### src/rtl/bcd_pkg.sv
`default_nettype none
// +----------------------------------------------------------------------------+
// | Module      : bcd_pkg                                                      |
// | Description : Shared types, constants and helpers for the BCD counter.     |
// | Revision    : 1.0 - initial release                                        |
// +----------------------------------------------------------------------------+
package bcd_pkg;

    typedef logic [3:0] bcd_digit_t;

    localparam bcd_digit_t BCD_MAX = 4'd9;

    typedef enum logic [0:0] {
        IDLE = 1'b0,
        EMIT = 1'b1
    } bcd_cnt_state_e;

    function automatic bcd_digit_t bcd_to_gray_nib(input bcd_digit_t d);
        return d ^ (d >> 1);
    endfunction

endpackage
`default_nettype wire

### src/rtl/bcd_digit_cell.sv
`default_nettype none
// +----------------------------------------------------------------------------+
// | Module      : bcd_digit_cell                                               |
// | Description : One mod-10 decade with load, increment and decrement.        |
// | Revision    : 1.0 - initial release                                        |
// +----------------------------------------------------------------------------+
module bcd_digit_cell
    import bcd_pkg::*;
(
    input  logic       clk,
    input  logic       reset,
    input  logic       inc,
    input  logic       dec,
    input  logic       load,
    input  bcd_digit_t din,
    output bcd_digit_t q,
    output logic       carry,
    output logic       borrow
);

    bcd_digit_t r_q;

    assign q      = r_q;
    assign carry  = inc && (r_q == BCD_MAX);
    assign borrow = dec && (r_q == 4'd0);

    // An illegal load digit lands as 0 so no downstream stage ever sees it.
    always_ff @(posedge clk) begin
        if (reset) begin
            r_q <= 4'd0;
        end else if (load) begin
            r_q <= (din > BCD_MAX) ? 4'd0 : din;
        end else if (inc) begin
            r_q <= carry ? 4'd0 : r_q + 4'd1;
        end else if (dec) begin
            r_q <= borrow ? BCD_MAX : r_q - 4'd1;
        end
    end

endmodule
`default_nettype wire

### src/rtl/bcd_counter_stage.sv
`default_nettype none
// +----------------------------------------------------------------------------+
// | Module      : bcd_counter_stage                                            |
// | Description : Multi-digit BCD up/down counter with valid/ready output.     |
// |               Define BCD_CNT_GRAY_OUT_EN to add the out_gray port.         |
// | Revision    : 1.0 - initial release                                        |
// +----------------------------------------------------------------------------+
module bcd_counter_stage
    import bcd_pkg::*;
#(
    parameter int DIGITS = 1
) (
    input  logic                clk,
    input  logic                reset,
    input  logic                en,
    input  logic                dir,
    input  logic                load,
    input  logic [4*DIGITS-1:0] load_value,
    output logic                load_ready,
    output logic                out_valid,
    input  logic                out_ready,
    output logic [4*DIGITS-1:0] out_bcd,
    output logic                out_tc,
`ifdef BCD_CNT_GRAY_OUT_EN
    output logic [4*DIGITS-1:0] out_gray,
`endif
    output logic                err
);

    bcd_cnt_state_e r_state;
    bcd_cnt_state_e w_state_next;

    logic                r_tc;
    logic                r_err;
    logic                w_hold;
    logic                w_hs;
    logic                w_load;
    logic                w_step_up;
    logic                w_step_dn;
    logic [4*DIGITS-1:0] w_count;
    logic [DIGITS-1:0]   w_inc;
    logic [DIGITS-1:0]   w_dec;
    logic [DIGITS-1:0]   w_carry;
    logic [DIGITS-1:0]   w_borrow;

    logic w_cur9, w_cur0, w_hi9, w_hi0, w_ld9, w_ld0, w_ld_bad;
    logic w_next9, w_next0;

    assign w_hold     = out_valid && !out_ready;
    assign w_hs       = out_valid && out_ready;
    assign w_load     = load && !w_hold;
    assign w_step_up  = w_hs && !w_load && dir;
    assign w_step_dn  = w_hs && !w_load && !dir;
    assign load_ready = !w_hold;
    assign out_bcd    = w_count;
    assign err        = r_err;

    assign w_inc[0] = w_step_up;
    assign w_dec[0] = w_step_dn;

    for (genvar gi = 0; gi < DIGITS; gi++) begin : g_digit
        bcd_digit_cell u_cell (
            .clk    (clk),
            .reset  (reset),
            .inc    (w_inc[gi]),
            .dec    (w_dec[gi]),
            .load   (w_load),
            .din    (load_value[4*gi +: 4]),
            .q      (w_count[4*gi +: 4]),
            .carry  (w_carry[gi]),
            .borrow (w_borrow[gi])
        );
        if (gi > 0) begin : g_chain
            assign w_inc[gi] = w_carry[gi-1];
            assign w_dec[gi] = w_borrow[gi-1];
        end
    end

`ifdef BCD_CNT_GRAY_OUT_EN
    for (genvar gi = 0; gi < DIGITS; gi++) begin : g_gray
        assign out_gray[4*gi +: 4] = bcd_to_gray_nib(w_count[4*gi +: 4]);
    end
`endif

    // Word-level flags on the current count and on the (sanitised) load word.
    always_comb begin
        w_cur9   = 1'b1;
        w_cur0   = 1'b1;
        w_hi9    = 1'b1;
        w_hi0    = 1'b1;
        w_ld9    = 1'b1;
        w_ld0    = 1'b1;
        w_ld_bad = 1'b0;
        for (int i = 0; i < DIGITS; i++) begin
            if (w_count[4*i +: 4] != BCD_MAX) w_cur9 = 1'b0;
            if (w_count[4*i +: 4] != 4'd0)    w_cur0 = 1'b0;
            if (i > 0 && w_count[4*i +: 4] != BCD_MAX) w_hi9 = 1'b0;
            if (i > 0 && w_count[4*i +: 4] != 4'd0)    w_hi0 = 1'b0;
            if (load_value[4*i +: 4] > BCD_MAX)  w_ld_bad = 1'b1;
            if (load_value[4*i +: 4] != BCD_MAX) w_ld9 = 1'b0;
            if (load_value[4*i +: 4] != 4'd0 && load_value[4*i +: 4] <= BCD_MAX) w_ld0 = 1'b0;
        end
    end

    // Terminal-count lookahead: predicts whether the word after this edge is
    // all-9s / all-0s, so out_tc is a true flop aligned with out_bcd.
    always_comb begin
        w_next9 = w_cur9;
        w_next0 = w_cur0;
        if (w_load) begin
            w_next9 = w_ld9;
            w_next0 = w_ld0;
        end else if (w_step_up) begin
            w_next9 = w_hi9 && (w_count[3:0] == 4'd8);
            w_next0 = w_carry[DIGITS-1];
        end else if (w_step_dn) begin
            w_next9 = w_borrow[DIGITS-1];
            w_next0 = w_hi0 && (w_count[3:0] == 4'd1);
        end
    end

    always_ff @(posedge clk) begin
        if (reset) begin
            r_tc  <= 1'b0;
            r_err <= 1'b0;
        end else begin
            if (!w_hold) begin
                r_tc <= (dir && w_next9) || (!dir && w_next0);
            end
            if (w_load && w_ld_bad) begin
                r_err <= 1'b1;
            end
        end
    end

    always_ff @(posedge clk) begin
        if (reset) begin
            r_state <= IDLE;
        end else begin
            r_state <= w_state_next;
        end
    end

    always_comb begin
        w_state_next = r_state;
        case (r_state)
            IDLE:    if (en) w_state_next = EMIT;
            EMIT:    if (out_ready && !en) w_state_next = IDLE;
            default: w_state_next = IDLE;
        endcase
    end

    always_comb begin
        out_valid = (r_state == EMIT);
        out_tc    = out_valid && r_tc;
    end

endmodule
`default_nettype wire

### config.mk
export PLATFORM = asap7
export DESIGN_NAME = bcd_counter_stage
export DESIGN_NICKNAME = d
export VERILOG_FILES = /design/src/rtl/bcd_pkg.sv /design/src/rtl/bcd_digit_cell.sv /design/src/rtl/bcd_counter_stage.sv
export SDC_FILE = /design/constraint.sdc
export NUM_CORES = 1
export LEC_CHECK = 0
export BUFFER_PORTS_ARGS = -buffer_cell BUFx4_ASAP7_75t_R
export CELL_PAD_IN_SITES_DETAIL_PLACEMENT = 2
export CELL_PAD_IN_SITES_GLOBAL_PLACEMENT = 2
export CORE_MARGIN = 1
export CORE_UTILIZATION = 28
export CORNER = BC
export CTS_CLUSTER_DIAMETER = 8
export DETAILED_ROUTE_END_ITERATION = 8
export HOLD_SLACK_MARGIN = 5.0
export PLACE_DENSITY_LB_ADDON = 0.15
export SLEW_MARGIN = 30
export SYNTH_ARGS = -nofsm -noshare
export SYNTH_HDL_FRONTEND = slang
export SYNTH_SLANG_ARGS = --single-unit
export TNS_END_PERCENT = 30
### constraint.sdc
# times in ps, capacitances in fF
create_clock -name clk -period 250 [get_ports clk]
set_clock_uncertainty 5 [all_clocks]
set_input_delay 75 -clock clk [delete_from_list [all_inputs] [get_ports clk]]
set_output_delay 75 -clock clk [all_outputs]
set_load 5 [all_outputs]
### After elaboration in Yosys (flattened, before gate mapping)

Cells that the tools add are included.

* bits of input ports: 10
* output and inout port bits: 8
* register bits: 7

* muxes and demuxes: 20
* $lt $le $gt $ge: 2
* bitwise operators: 1
* eq/ne operators: 5
* $add $sub $neg: 2
* reduce and logical (&&, ||, !) cells: 24

Operators by type and width (number)
* $mux 4: 6
* $logic_and 1x1->1: 14
* $mux 1: 13
* $eq 4x4->1 const B: 2
* $ne 4x4->1 const B: 2
* $reduce_bool 4->1: 2
* $logic_not 1->1: 5
* $add 4x1->4 const B: 1
* $eq 4x1->1 const B: 1
* $gt 4x4->1 const B: 1
* $le 4x4->1 const B: 1
* $logic_not 4->1: 1
* $sub 4x1->4 const B: 1
* $reduce_bool 3->1: 1
* $pmux 1 s2: 1
* $logic_or 1x1->1: 1
* $not 1->1: 1

### Longest topological paths before layout

Gate-level depths: netlist of the first run.

* depth in word-level cells: 13
* gate-level depth with buffers: 7

### Hierarchy

A second synthesis of the first run with hierarchy kept.

* cells, all modules: 95
* area total of the unflattened synthesis: 10.293 um^2

Modules (own cells, without submodules)
* bcd_digit_cell: cells an instance 61, area an instance 6.488 um^2, sequential area each 1.166 um^2, instances 1
* bcd_counter_stage: cells an instance 34, area an instance 3.805 um^2, sequential area each 0.875 um^2, instances 1

### Least setup slack after synthesis of the first run

OpenSTA, ideal clock, no wires.

* kind: in2reg
* from: in load
* to: reg g_digit[0].u_cell.r_q[2]
* cell stages on the path: 6
* setup slack: 46.1 ps
* arrival time: 183.6 ps
* cells stage by stage: BUFx3 -> INVx2 -> AND5x2 -> OA211x2 -> AO31x2 -> AO32x1

* longest elaborated chain between the ends: 9

Ends and longest elaborated chain
* start: declaration: line bcd_counter_stage.sv:17 `input logic load,`
* $logic_and 1x1->1 *: line bcd_counter_stage.sv:51 `assign w_load = load && !w_hold;`
* $logic_not 1->1: line bcd_counter_stage.sv:52, bcd_counter_stage.sv:53
* $logic_and 1x1->1: line bcd_counter_stage.sv:52, bcd_counter_stage.sv:53
* $logic_and 1x1->1: line bcd_counter_stage.sv:53 `assign w_step_dn = w_hs && !w_load && !dir;`
* $logic_and 1x1->1: line bcd_digit_cell.sv:25 `assign borrow = dec && (r_q == 4'd0);`
* $mux 4: line bcd_digit_cell.sv:36 `r_q <= borrow ? BCD_MAX : r_q - 4'd1;`
* $mux 4: line bcd_digit_cell.sv:35 `end else if (dec) begin`
* $mux 4: line bcd_digit_cell.sv:33 `end else if (inc) begin`
* $mux 4: line bcd_digit_cell.sv:31 `end else if (load) begin`
* end signal: assignment: line bcd_digit_cell.sv:32 `r_q <= (din > BCD_MAX) ? 4'd0 : din;`
* end signal: assignment: line bcd_digit_cell.sv:34 `r_q <= carry ? 4'd0 : r_q + 4'd1;`
* end signal: assignment: line bcd_digit_cell.sv:36
* end: declaration: line bcd_digit_cell.sv:21 `bcd_digit_t r_q;`

Every way passes the cells marked *; elsewhere a longest branch is shown, timed or not. The select of a mux whose other input is x is not followed.
A chain may end at the register's enable or synchronous reset.

### Worst setup path in the final report of the first run

* from: reg r_state, in the netlist out_valid
* to: out load_ready

* longest elaborated chain between the ends: 2

Ends and longest elaborated chain
* start: declaration: line bcd_counter_stage.sv:30 `bcd_cnt_state_e r_state;`
* start signal: assignment: line bcd_counter_stage.sv:140 `r_state <= w_state_next;`
* $logic_and 1x1->1: line bcd_counter_stage.sv:49 `assign w_hold = out_valid && !out_ready;`
* $logic_not 1->1
* end: declaration: line bcd_counter_stage.sv:19 `output logic load_ready,`

Every way passes these cells.

==> results.py, run 1 <==
metrics = {
    "worst_setup_path": {
        "path_buf_inv": 1,
        "startpoint": "out_valid",
        "required_ps": 170,
        "cp.arrival_ps": 143,
        "cp_cell_sequence": "OR2x2 > BUFx4",
        "r2r_start": "g_digit[0].u_cell.q[0]",
        "critPathMaxStageDelay_ps": 62,
        "cp-end-kind": "primary output",
        "path_class": "reg2out",
        "cp_max_fo": 8,
        "crit_slowest_cell": "DFFHQNx1",
        "start_kind": "register",
        "cp_top_family": "flip-flops",
    },
    "sta": {
        "drv_slew": 0,
        "fin_crit_sh_pct": 89.09,
        "worstMarginPinSlew_ps": 64.23,
        "setup_viol": 0,
        "hold_violations": 0,
        "min_period_ps": 222.7,
        "maxSlewHeadroom_pct": 79.93,
        "hold_ws_ps": 41.50,
        "grt_setup_unrepaired": "no",
        "tns_ps": 0,
        "fmax_mhz": 4490,
    },
    "routing": {
        "route.detailed.drc": 0,
        "wl_m4_um": 10,
        "antenna_left": 0,
        "wl_per_cell_um": 1.619,
        "wl_m2_um": 93,
        "route.m3.wl_um": 122,
        "dr.pass1.iters": 2,
        "vias": 824,
        "via_per_inst": 5.605,
        "drtIter0Drc": 9,
        "routed_wl_um": 238,
    },
    "finish": {
        "final_common_cell": "BUFx4",
        "layout-drive-gt1-share_pct": 39.81,
        "nNetsFinal": 114,
        "area_growth_pct": 22.17,
        "fin_area_um2": 12.77,
        "layout_common_cells": "17 x BUFx4, 10 x INVx1, 10 x NAND2x1, 7 x DFFHQNx1",
        "antenna_cells": 0,
    },
    "power_and_ir_drop": {
        "swShare_pct": 36.76,
        "power_density_nw_per_um2": 13150,
        "p_int_w": 0.0001062,
        "p_comb_share_pct": 42.6,
        "p_switching_w": 0.00006174,
        "power_frac_seq_pct": 34.5,
        "irDropWorstVdd_v": 0.001791,
        "clock_power_share_pct": 22.9,
        "p_leak_nw": 7.239,
    },
    "placement": {
        "dp_hpwl_um": 194.8,
        "port_buffers": 17,
        "gp_congestion": 0.4907,
        "place_area_um2": 12.48,
    },
    "global_routing": {
        "grt_max_degree": 10,
        "grt_usage_pct": 4.723,
        "grt.overflow.total": 0,
        "grt_pass1_vias": 855,
        "grt_pass1_wl_um": 394,
    },
    "clock_tree": {
        "clkTransAtPathRegs_ps": 12,
        "clock-sinks": 7,
        "clk_path_buf_depth": 2,
        "cts_tree": "built",
        "ctsRootBufferMaster": "BUFx2",
        "cts_htree_levels": 1,
        "cts_setup_buffers": 0,
        "cts_buffers": 3,
        "clk_latency_ps": 28,
        "ctsResizeCount": 0,
        "ctsHoldBuffers": 0,
    },
    "yosys": {
        "synth.top_cell.area_share_pct": 19.53,
        "syn_avg_cell_area_um2": 0.1149,
        "synth_area_leaders": "DFFHQNx1 20%, NAND2x1 8.4%, BUFx6f 5.6%",
        "synth_nets": 101,
        "synth_largest_area_cell": "DFFHQNx1",
        "synth.distinct_cells": 33,
        "synth_seq_cells": 7,
        "synth_area_um2": 10.45,
        "ys_seq_area_share_pct": 19.53,
        "synthCells": 91,
        "ys_warn_count": 1,
    },
    "floorplan": {
        "core_area_um2": 35.93,
        "die_h_um": 8.110,
        "die_x_um": 8.110,
        "rows": 22,
        "die-area_um2": 65.77,
        "start_util_pct": 29.10,
        "ioPinCount": 18,
    },
    "outcome": {
        "status": "completed",
    },
    "worst_hold_path": {
        "hold_class": "reg2reg",
        "min-delay-start": "r_tc",
    },
    "flow_run": {
        "max_cap_viol_count": 0,
    },
}
## power groups by stage
stage | Combinational [W] | Clock (W) | Sequential, W
6_report | 0.0000716 | 0.0000384 | 0.0000579
5_1_grt | 0.0000747 | 0.0000403 | 0.0000586
4_1_cts | 0.0000723 | 0.0000390 | 0.0000580
3_5_place_dp | 0.0000720 | 0 | 0.0000592
3_3_place_gp | 0.0000716 | 0 | 0.0000594
2_1_floorplan | 0.0000690 | 0 | 0.0000512
## metal layers
layer / share of wire [%] / vias to the layer above / GRT usage [%]
M1: - / 339 / -
M2: 39 / 441 / 9.045
M3: 51 / 30 / 10.14
M4: 4.2 / 14 / 2.310
M5: 4.6 / 0 / 1.442
M6: 0 / 0 / 0
M7: 0 / - / 0
## per-stage QoR
step | worst slack, ps | std cells | utilization [%] | power (W)
floorplan | 46.06 | 91 | - | 0.0001202
global placement | 30.29 | 143 | 34.74 | 0.0001310
finish | 27.28 | 147 | 35.55 | 0.0001679
detailed placement | 29.30 | 143 | 34.74 | 0.0001313
global route | 22.62 | 147 | 35.55 | 0.0001735
CTS | 26.17 | 147 | 35.55 | 0.0001693
## worst register-to-register path, delay by kind of cell, from the launching register on
| kind | cells | stage delay, ps |
|---|---|---|
| flops | 1 | 61 |
| simple gates | 2 | 59 |
| compound gates | 3 | 53 |
## kinds of logic (layout without fill, tap and decap cells)
family | count (synthesis) | count (layout) | share of synthesized area [%]
buffers and inverters | 23 | 35 | 16.04
and+or+nand+nor | 37 | 37 | 34.87
xor gates and xnor gates | 3 | 3 | 4.742
DFF | 7 | 7 | 19.53
AOI/OAI and AO/OA | 21 | 21 | 24.83
## worst paths after layout
| check | end | slack, ps | cells after the start |
|---|---|---|---|
| worst min-delay path | r_tc | 42 | 2 |
| worst min register to register | r_tc | 42 | 2 |
| worst max-delay path | load_ready | 27 | 2 |
| worst max register to register | g_digit[0].u_cell.q[1] | 71 | 5 |
## final cells by class
type | instances | area, um^2
Fill cell | 221 | 23.15
Multi-Input combinational cell | 61 | 6.736
Tap cell | 44 | 1.283
Inverter | 14 | 0.6853
Timing Repair Buffer | 17 | 1.735
Clock buffer | 4 | 0.2916
Sequential cell | 7 | 2.041
## state kept, by name, indices dropped and copies added (netlist names)
register	count
g_digit.u_cell.q	4
r_tc	1
out_valid	1
err	1
## cell usage after synthesis, drive strengths merged
library cell  number
NOR2               4
OR4                5
AO31               1
INV               14
OA211              4
OAI21              3
XNOR2              2
NAND2             10
AO32               2
OR5                1
AO21               3
OA21               2
OR3                6
BUF                9
AOI21              3
AO22               1
AND3               4
OR2                1
XOR2               1
DFFHQN             7
AND4               4
AO221              1
OA31               1
AND5               1
AND2               1
Power figures use the tool's default switching activity.
==> inputs of run 2 (changes only) <==
PLACE_DENSITY = 0.79   (was unset)
PLACE_DENSITY_LB_ADDON = unset   (was 0.15)
==> results.py, run 2 (synthesis gave the netlist of run 1 again) <==
metrics = {
    "finish": {
        "layout_common_cells": "17 x BUFx4, 10 x INVx1, 10 x NAND2x1, 7 x DFFHQNx1",
        "fin_area_um2": 12.93,
        "final_common_cell": "BUFx4",
        "nNetsFinal": 114,
        "final_core_util_pct": 36.00,
        "multi_input_area_um2": 6.736,
        "seq_area_um2": 2.041,
        "largest_register_ff_count": 4,
        "area_growth_pct": 23.71,
        "nFillCells": 229,
        "antenna_cells": 0,
        "layout-drive-gt1-share_pct": 39.81,
    },
    "floorplan": {
        "die_h_um": 8.110,
        "core_area_um2": 35.93,
        "start_util_pct": 29.10,
        "rows": 22,
        "die_x_um": 8.110,
        "ioPinCount": 18,
        "die-area_um2": 65.77,
    },
    "routing": {
        "via_per_inst": 5.714,
        "antenna_left": 0,
        "vias": 840,
        "route.detailed.drc": 0,
        "dr.pass1.iters": 2,
        "routed_wl_um": 243,
        "drtIter0Drc": 25,
        "wl_per_cell_um": 1.653,
    },
    "power_and_ir_drop": {
        "swShare_pct": 33.73,
        "p_switching_w": 0.00006505,
        "irDropWorstVdd_v": 0.002898,
        "clock_power_share_pct": 32.8,
        "finalPower_w": 0.0001928,
        "p_int_w": 0.0001278,
        "p_leak_nw": 7.424,
        "power_density_nw_per_um2": 14910,
        "power_frac_seq_pct": 30.0,
        "p_comb_share_pct": 37.2,
    },
    "sta": {
        "fmax_mhz": 4447,
        "maxSlewHeadroom_pct": 80.12,
        "grt_setup_unrepaired": "no",
        "hold_violations": 0,
        "fin_crit_sh_pct": 89.96,
        "min_period_ps": 224.9,
        "setup_viol": 0,
        "tns_ps": 0,
        "worstMarginPinSlew_ps": 63.62,
        "hold_ws_ps": 41.92,
        "drv_slew": 0,
    },
    "placement": {
        "port_buffers": 17,
        "dp_hpwl_um": 192.2,
        "gp_congestion": 0.4911,
        "place_area_um2": 12.48,
    },
    "clock_tree": {
        "cts_buffers": 3,
        "ctsHoldBuffers": 0,
        "ctsResizeCount": 0,
        "clk_latency_ps": 29,
        "clock-sinks": 7,
        "cts_setup_buffers": 0,
        "clkTransAtPathRegs_ps": 14,
        "cts_tree": "built",
        "clk_path_buf_depth": 2,
        "cts_htree_levels": 1,
        "ctsRootBufferMaster": "BUFx2",
    },
    "worst_setup_path": {
        "cp-end-kind": "primary output",
        "startpoint": "out_valid",
        "cp_max_fo": 8,
        "r2r_slack_ps": 72,
        "path_class": "reg2out",
        "reg2reg_to": "g_digit[0].u_cell.q[1]",
        "required_ps": 170,
        "cp.arrival_ps": 145,
        "r2r_start": "g_digit[0].u_cell.q[0]",
        "endpoint": "load_ready",
        "start_kind": "register",
        "rr_worst_depth": 5,
    },
    "global_routing": {
        "grt_pass1_wl_um": 418,
        "grt_usage_pct": 4.958,
        "grt_max_degree": 10,
        "grt_pass1_vias": 861,
        "grt.overflow.total": 0,
    },
    "worst_hold_path": {
        "hold_class": "reg2reg",
    },
    "flow_run": {
        "max_cap_viol_count": 0,
    },
    "outcome": {
        "status": "completed",
    },
}
==> run 2: cell count changes in the layout (fill, tap and decap cells not counted) <==
cell / previous run / this run
BUFx12: 0 / 1
BUFx2: 4 / 3
==> run 2: worst min path at each step <==
| stage | from | end | slack, ps | cells past startpoint |
|---|---|---|---|---|
| final | r_tc | r_tc | 42 | 2 |
| after global routing | err | err | 44 | 2 |
| after CTS | err | err | 42 | 2 |
| after detailed placement | err | err | 41 | 2 |
| after global placement | r_tc | r_tc | 40 | 2 |
| after floorplan | r_tc | r_tc | 38 | 2 |
==> run 2: power groups by stage <==
stage / clock, W / combinational, W / sequential (W)
6_report: 0.0000632 / 0.0000717 / 0.0000579
5_1_grt: 0.0000649 / 0.0000750 / 0.0000586
4_1_cts: 0.0000633 / 0.0000722 / 0.0000580
3_5_place_dp: 0 / 0.0000718 / 0.0000592
3_3_place_gp: 0 / 0.0000711 / 0.0000591
2_1_floorplan: 0 / 0.0000690 / 0.0000512
==> run 2: per-layer routing <==
| metal | track usage [%] | vias to the layer above | routed length (um) |
|---|---|---|---|
| M1 | - | 339 | - |
| M2 | 11.05 | 463 | 103 |
| M3 | 9.894 | 24 | 118 |
| M4 | 1.498 | 14 | 10 |
| M5 | 1.704 | 0 | 10 |
| M6 | 0 | 0 | 0 |
| M7 | 0 | - | 0 |
==> run 2: cell type report <==
class | count | share of cell area (%)
flip-flops and latches | 7 | 15.78
well taps | 44 | 9.921
multi-input cells | 61 | 52.09
inverters | 14 | 5.299
clock buffers | 4 | 3.495
repair buffers | 17 | 13.42
==> run 2: worst max-delay path: stages, from the launching register on <==
cell	delay, ps
DFFHQNx1	62
OR2x2	29
BUFx4	23
==> run 2: per-stage QoR <==
step | cells | worst slack (ps)
after floorplan | 91 | 46.06
after global placement | 143 | 30.10
after detailed placement | 143 | 30.24
after CTS | 147 | 25.07
after global routing | 147 | 20.78
final | 147 | 25.11
==> inputs of run 3 (changes only) <==
--- a/config.mk
+++ b/config.mk
@@ -7,6 +7,6 @@
 export LEC_CHECK = 0
 export BUFFER_PORTS_ARGS = -buffer_cell BUFx4_ASAP7_75t_R
-export CELL_PAD_IN_SITES_DETAIL_PLACEMENT = 2
-export CELL_PAD_IN_SITES_GLOBAL_PLACEMENT = 2
+export CELL_PAD_IN_SITES_DETAIL_PLACEMENT = 0
+export CELL_PAD_IN_SITES_GLOBAL_PLACEMENT = 1
 export CORE_MARGIN = 1
 export CORE_UTILIZATION = 28
@@ -15,5 +15,5 @@
 export DETAILED_ROUTE_END_ITERATION = 8
 export HOLD_SLACK_MARGIN = 5.0
-export PLACE_DENSITY = 0.79
+export PLACE_DENSITY = 0.68
 export SLEW_MARGIN = 30
 export SYNTH_ARGS = -nofsm -noshare
==> constraint.sdc (replaced) <==
# times in ps, capacitances in fF
create_clock -name clk -period 250 [get_ports clk]
set_clock_uncertainty 5 [all_clocks]
set_input_delay 12.5 -clock clk [delete_from_list [all_inputs] [get_ports clk]]
set_output_delay 12.5 -clock clk [all_outputs]
set_load 5 [all_outputs]
==> results.py, run 3 (synthesis gave the netlist of run 1 again) <==
metrics = {
    "sta": {
        "fin_crit_sh_pct": 70.74,
        "drv_slew": 0,
        "min_period_ps": 176.9,
        "hold_ws_ps": 8.442,
        "setup_viol": 0,
        "hold_violations": 0,
        "fmax_mhz": 5654,
        "worstMarginPinSlew_ps": 63.30,
        "maxSlewHeadroom_pct": 80.22,
        "tns_ps": 0,
        "grt_setup_unrepaired": "no",
    },
    "power_and_ir_drop": {
        "power_density_nw_per_um2": 13030,
        "p_int_w": 0.0001067,
        "irDropWorstVdd_v": 0.001655,
        "p_leak_nw": 7.327,
        "power_frac_seq_pct": 34.3,
        "swShare_pct": 36.59,
        "p_switching_w": 0.00006160,
        "p_comb_share_pct": 42.6,
        "clock_power_share_pct": 23.1,
    },
    "clock_tree": {
        "clk_path_buf_depth": 2,
        "cts_setup_buffers": 0,
        "cts_tree": "built",
        "ctsResizeCount": 0,
        "clock-sinks": 7,
        "clkTransAtPathRegs_ps": 12,
        "clk_latency_ps": 28,
        "cts_buffers": 3,
        "ctsRootBufferMaster": "BUFx2",
        "cts_htree_levels": 1,
    },
    "routing": {
        "dr.pass1.iters": 2,
        "wl_per_cell_um": 1.443,
        "via_per_inst": 5.644,
        "drtIter0Drc": 26,
        "vias": 841,
        "routed_wl_um": 215,
        "route.detailed.drc": 0,
        "antenna_left": 0,
    },
    "worst_setup_path": {
        "cp_max_fo": 9,
        "required_ps": 272,
        "cp.arrival_ps": 199,
        "cp-end-kind": "register",
        "cp_cell_sequence": "AND3x2 > AOI21x1 > OR3x2 > AO32x1 > OA211x2",
        "path_class": "reg2reg",
        "crit_slowest_cell": "DFFHQNx1",
        "start_kind": "register",
        "critPathMaxStageDelay_ps": 61,
    },
    "floorplan": {
        "die-area_um2": 65.77,
        "core_area_um2": 35.93,
        "ioPinCount": 18,
        "die_h_um": 8.110,
        "rows": 22,
        "start_util_pct": 29.10,
        "die_x_um": 8.110,
    },
    "finish": {
        "layout_common_cells": "17 x BUFx4, 10 x INVx1, 10 x NAND2x1, 7 x DFFHQNx1, 6 x BUFx2",
        "multi_input_area_um2": 6.736,
        "area_growth_pct": 23.57,
        "final_core_util_pct": 35.96,
        "final_common_cell": "BUFx4",
        "antenna_cells": 0,
        "nFillCells": 190,
        "seq_area_um2": 2.041,
        "largest_register_ff_count": 4,
        "nNetsFinal": 116,
        "layout-drive-gt1-share_pct": 40.95,
    },
    "global_routing": {
        "grt.overflow.total": 0,
        "grt_usage_pct": 4.265,
        "grt_pass1_wl_um": 363,
        "grt_pass1_vias": 844,
        "grt_max_degree": 10,
    },
    "placement": {
        "dp_hpwl_um": 165.8,
        "port_buffers": 17,
        "gp_congestion": 0.4632,
    },
    "flow_run": {
        "max_cap_viol_count": 0,
    },
    "worst_hold_path": {
        "hold_class": "in2reg",
    },
    "outcome": {
        "status": "completed",
    },
}
run 3: worst paths after layout:
| path | slack (ps) | to | startpoint | cells past startpoint |
|---|---|---|---|---|
| setup / recovery | 73 | g_digit[0].u_cell.q[1] | g_digit[0].u_cell.q[0] | 5 |
| hold / removal | 8 | err | reset | 3 |
| setup reg to reg | 73 | g_digit[0].u_cell.q[1] | g_digit[0].u_cell.q[0] | 5 |
| hold reg to reg | 41 | r_tc | r_tc | 2 |
run 3: worst max-delay path, delay by kind of cell (launching register included):
| kind | cells | cell delay (ps) |
|---|---|---|
| AND/OR/NAND/NOR | 2 | 57 |
| flip-flops | 1 | 61 |
| AO/OA/AOI/OAI | 3 | 52 |
run 3: through the flow:
stage,cell area (um^2),worst slack (ps),power [W],cells
final,12.92,73.15,0.0001683,149
after detailed placement,12.48,67.80,0.0001299,143
after floorplan,10.45,82.48,0.0001202,91
after CTS,12.92,73.64,0.0001686,149
after global routing,12.92,68.84,0.0001735,149
after global placement,12.48,66.42,0.0001301,143
run 3: layout make-up:
class / count / area share [%]
Multi-Input combinational cell: 61 / 52.14
Clock buffer: 4 / 2.257
Inverter: 14 / 5.305
Sequential cell: 7 / 15.80
Timing Repair Buffer: 19 / 14.56
Tap cell: 44 / 9.932
run 3: power by group through the flow:
stage	logic, W	clock network [W]	registers (W)
floorplan	0.0000690	0	0.0000512
global placement	0.0000710	0	0.0000591
detailed placement	0.0000709	0	0.0000589
CTS	0.0000719	0.0000389	0.0000578
global route	0.0000746	0.0000405	0.0000584
finish	0.0000717	0.0000389	0.0000578
run 3: what timing repair did:
item	4_1_cts	5_1_grt
hold endpoints to repair	2	0
hold buffers	2	0
endpoints found under the setup margin	0	0
run 3: metal layers:
metal  GRT usage, %  vias up  routed length (um)
M1                -      344                   -
M2            8.786      438                  81
M3            8.591       43                 106
M4            1.248       16                  15
M5            2.228        0                  11
M6                0        0                   0
M7                0        -                   0
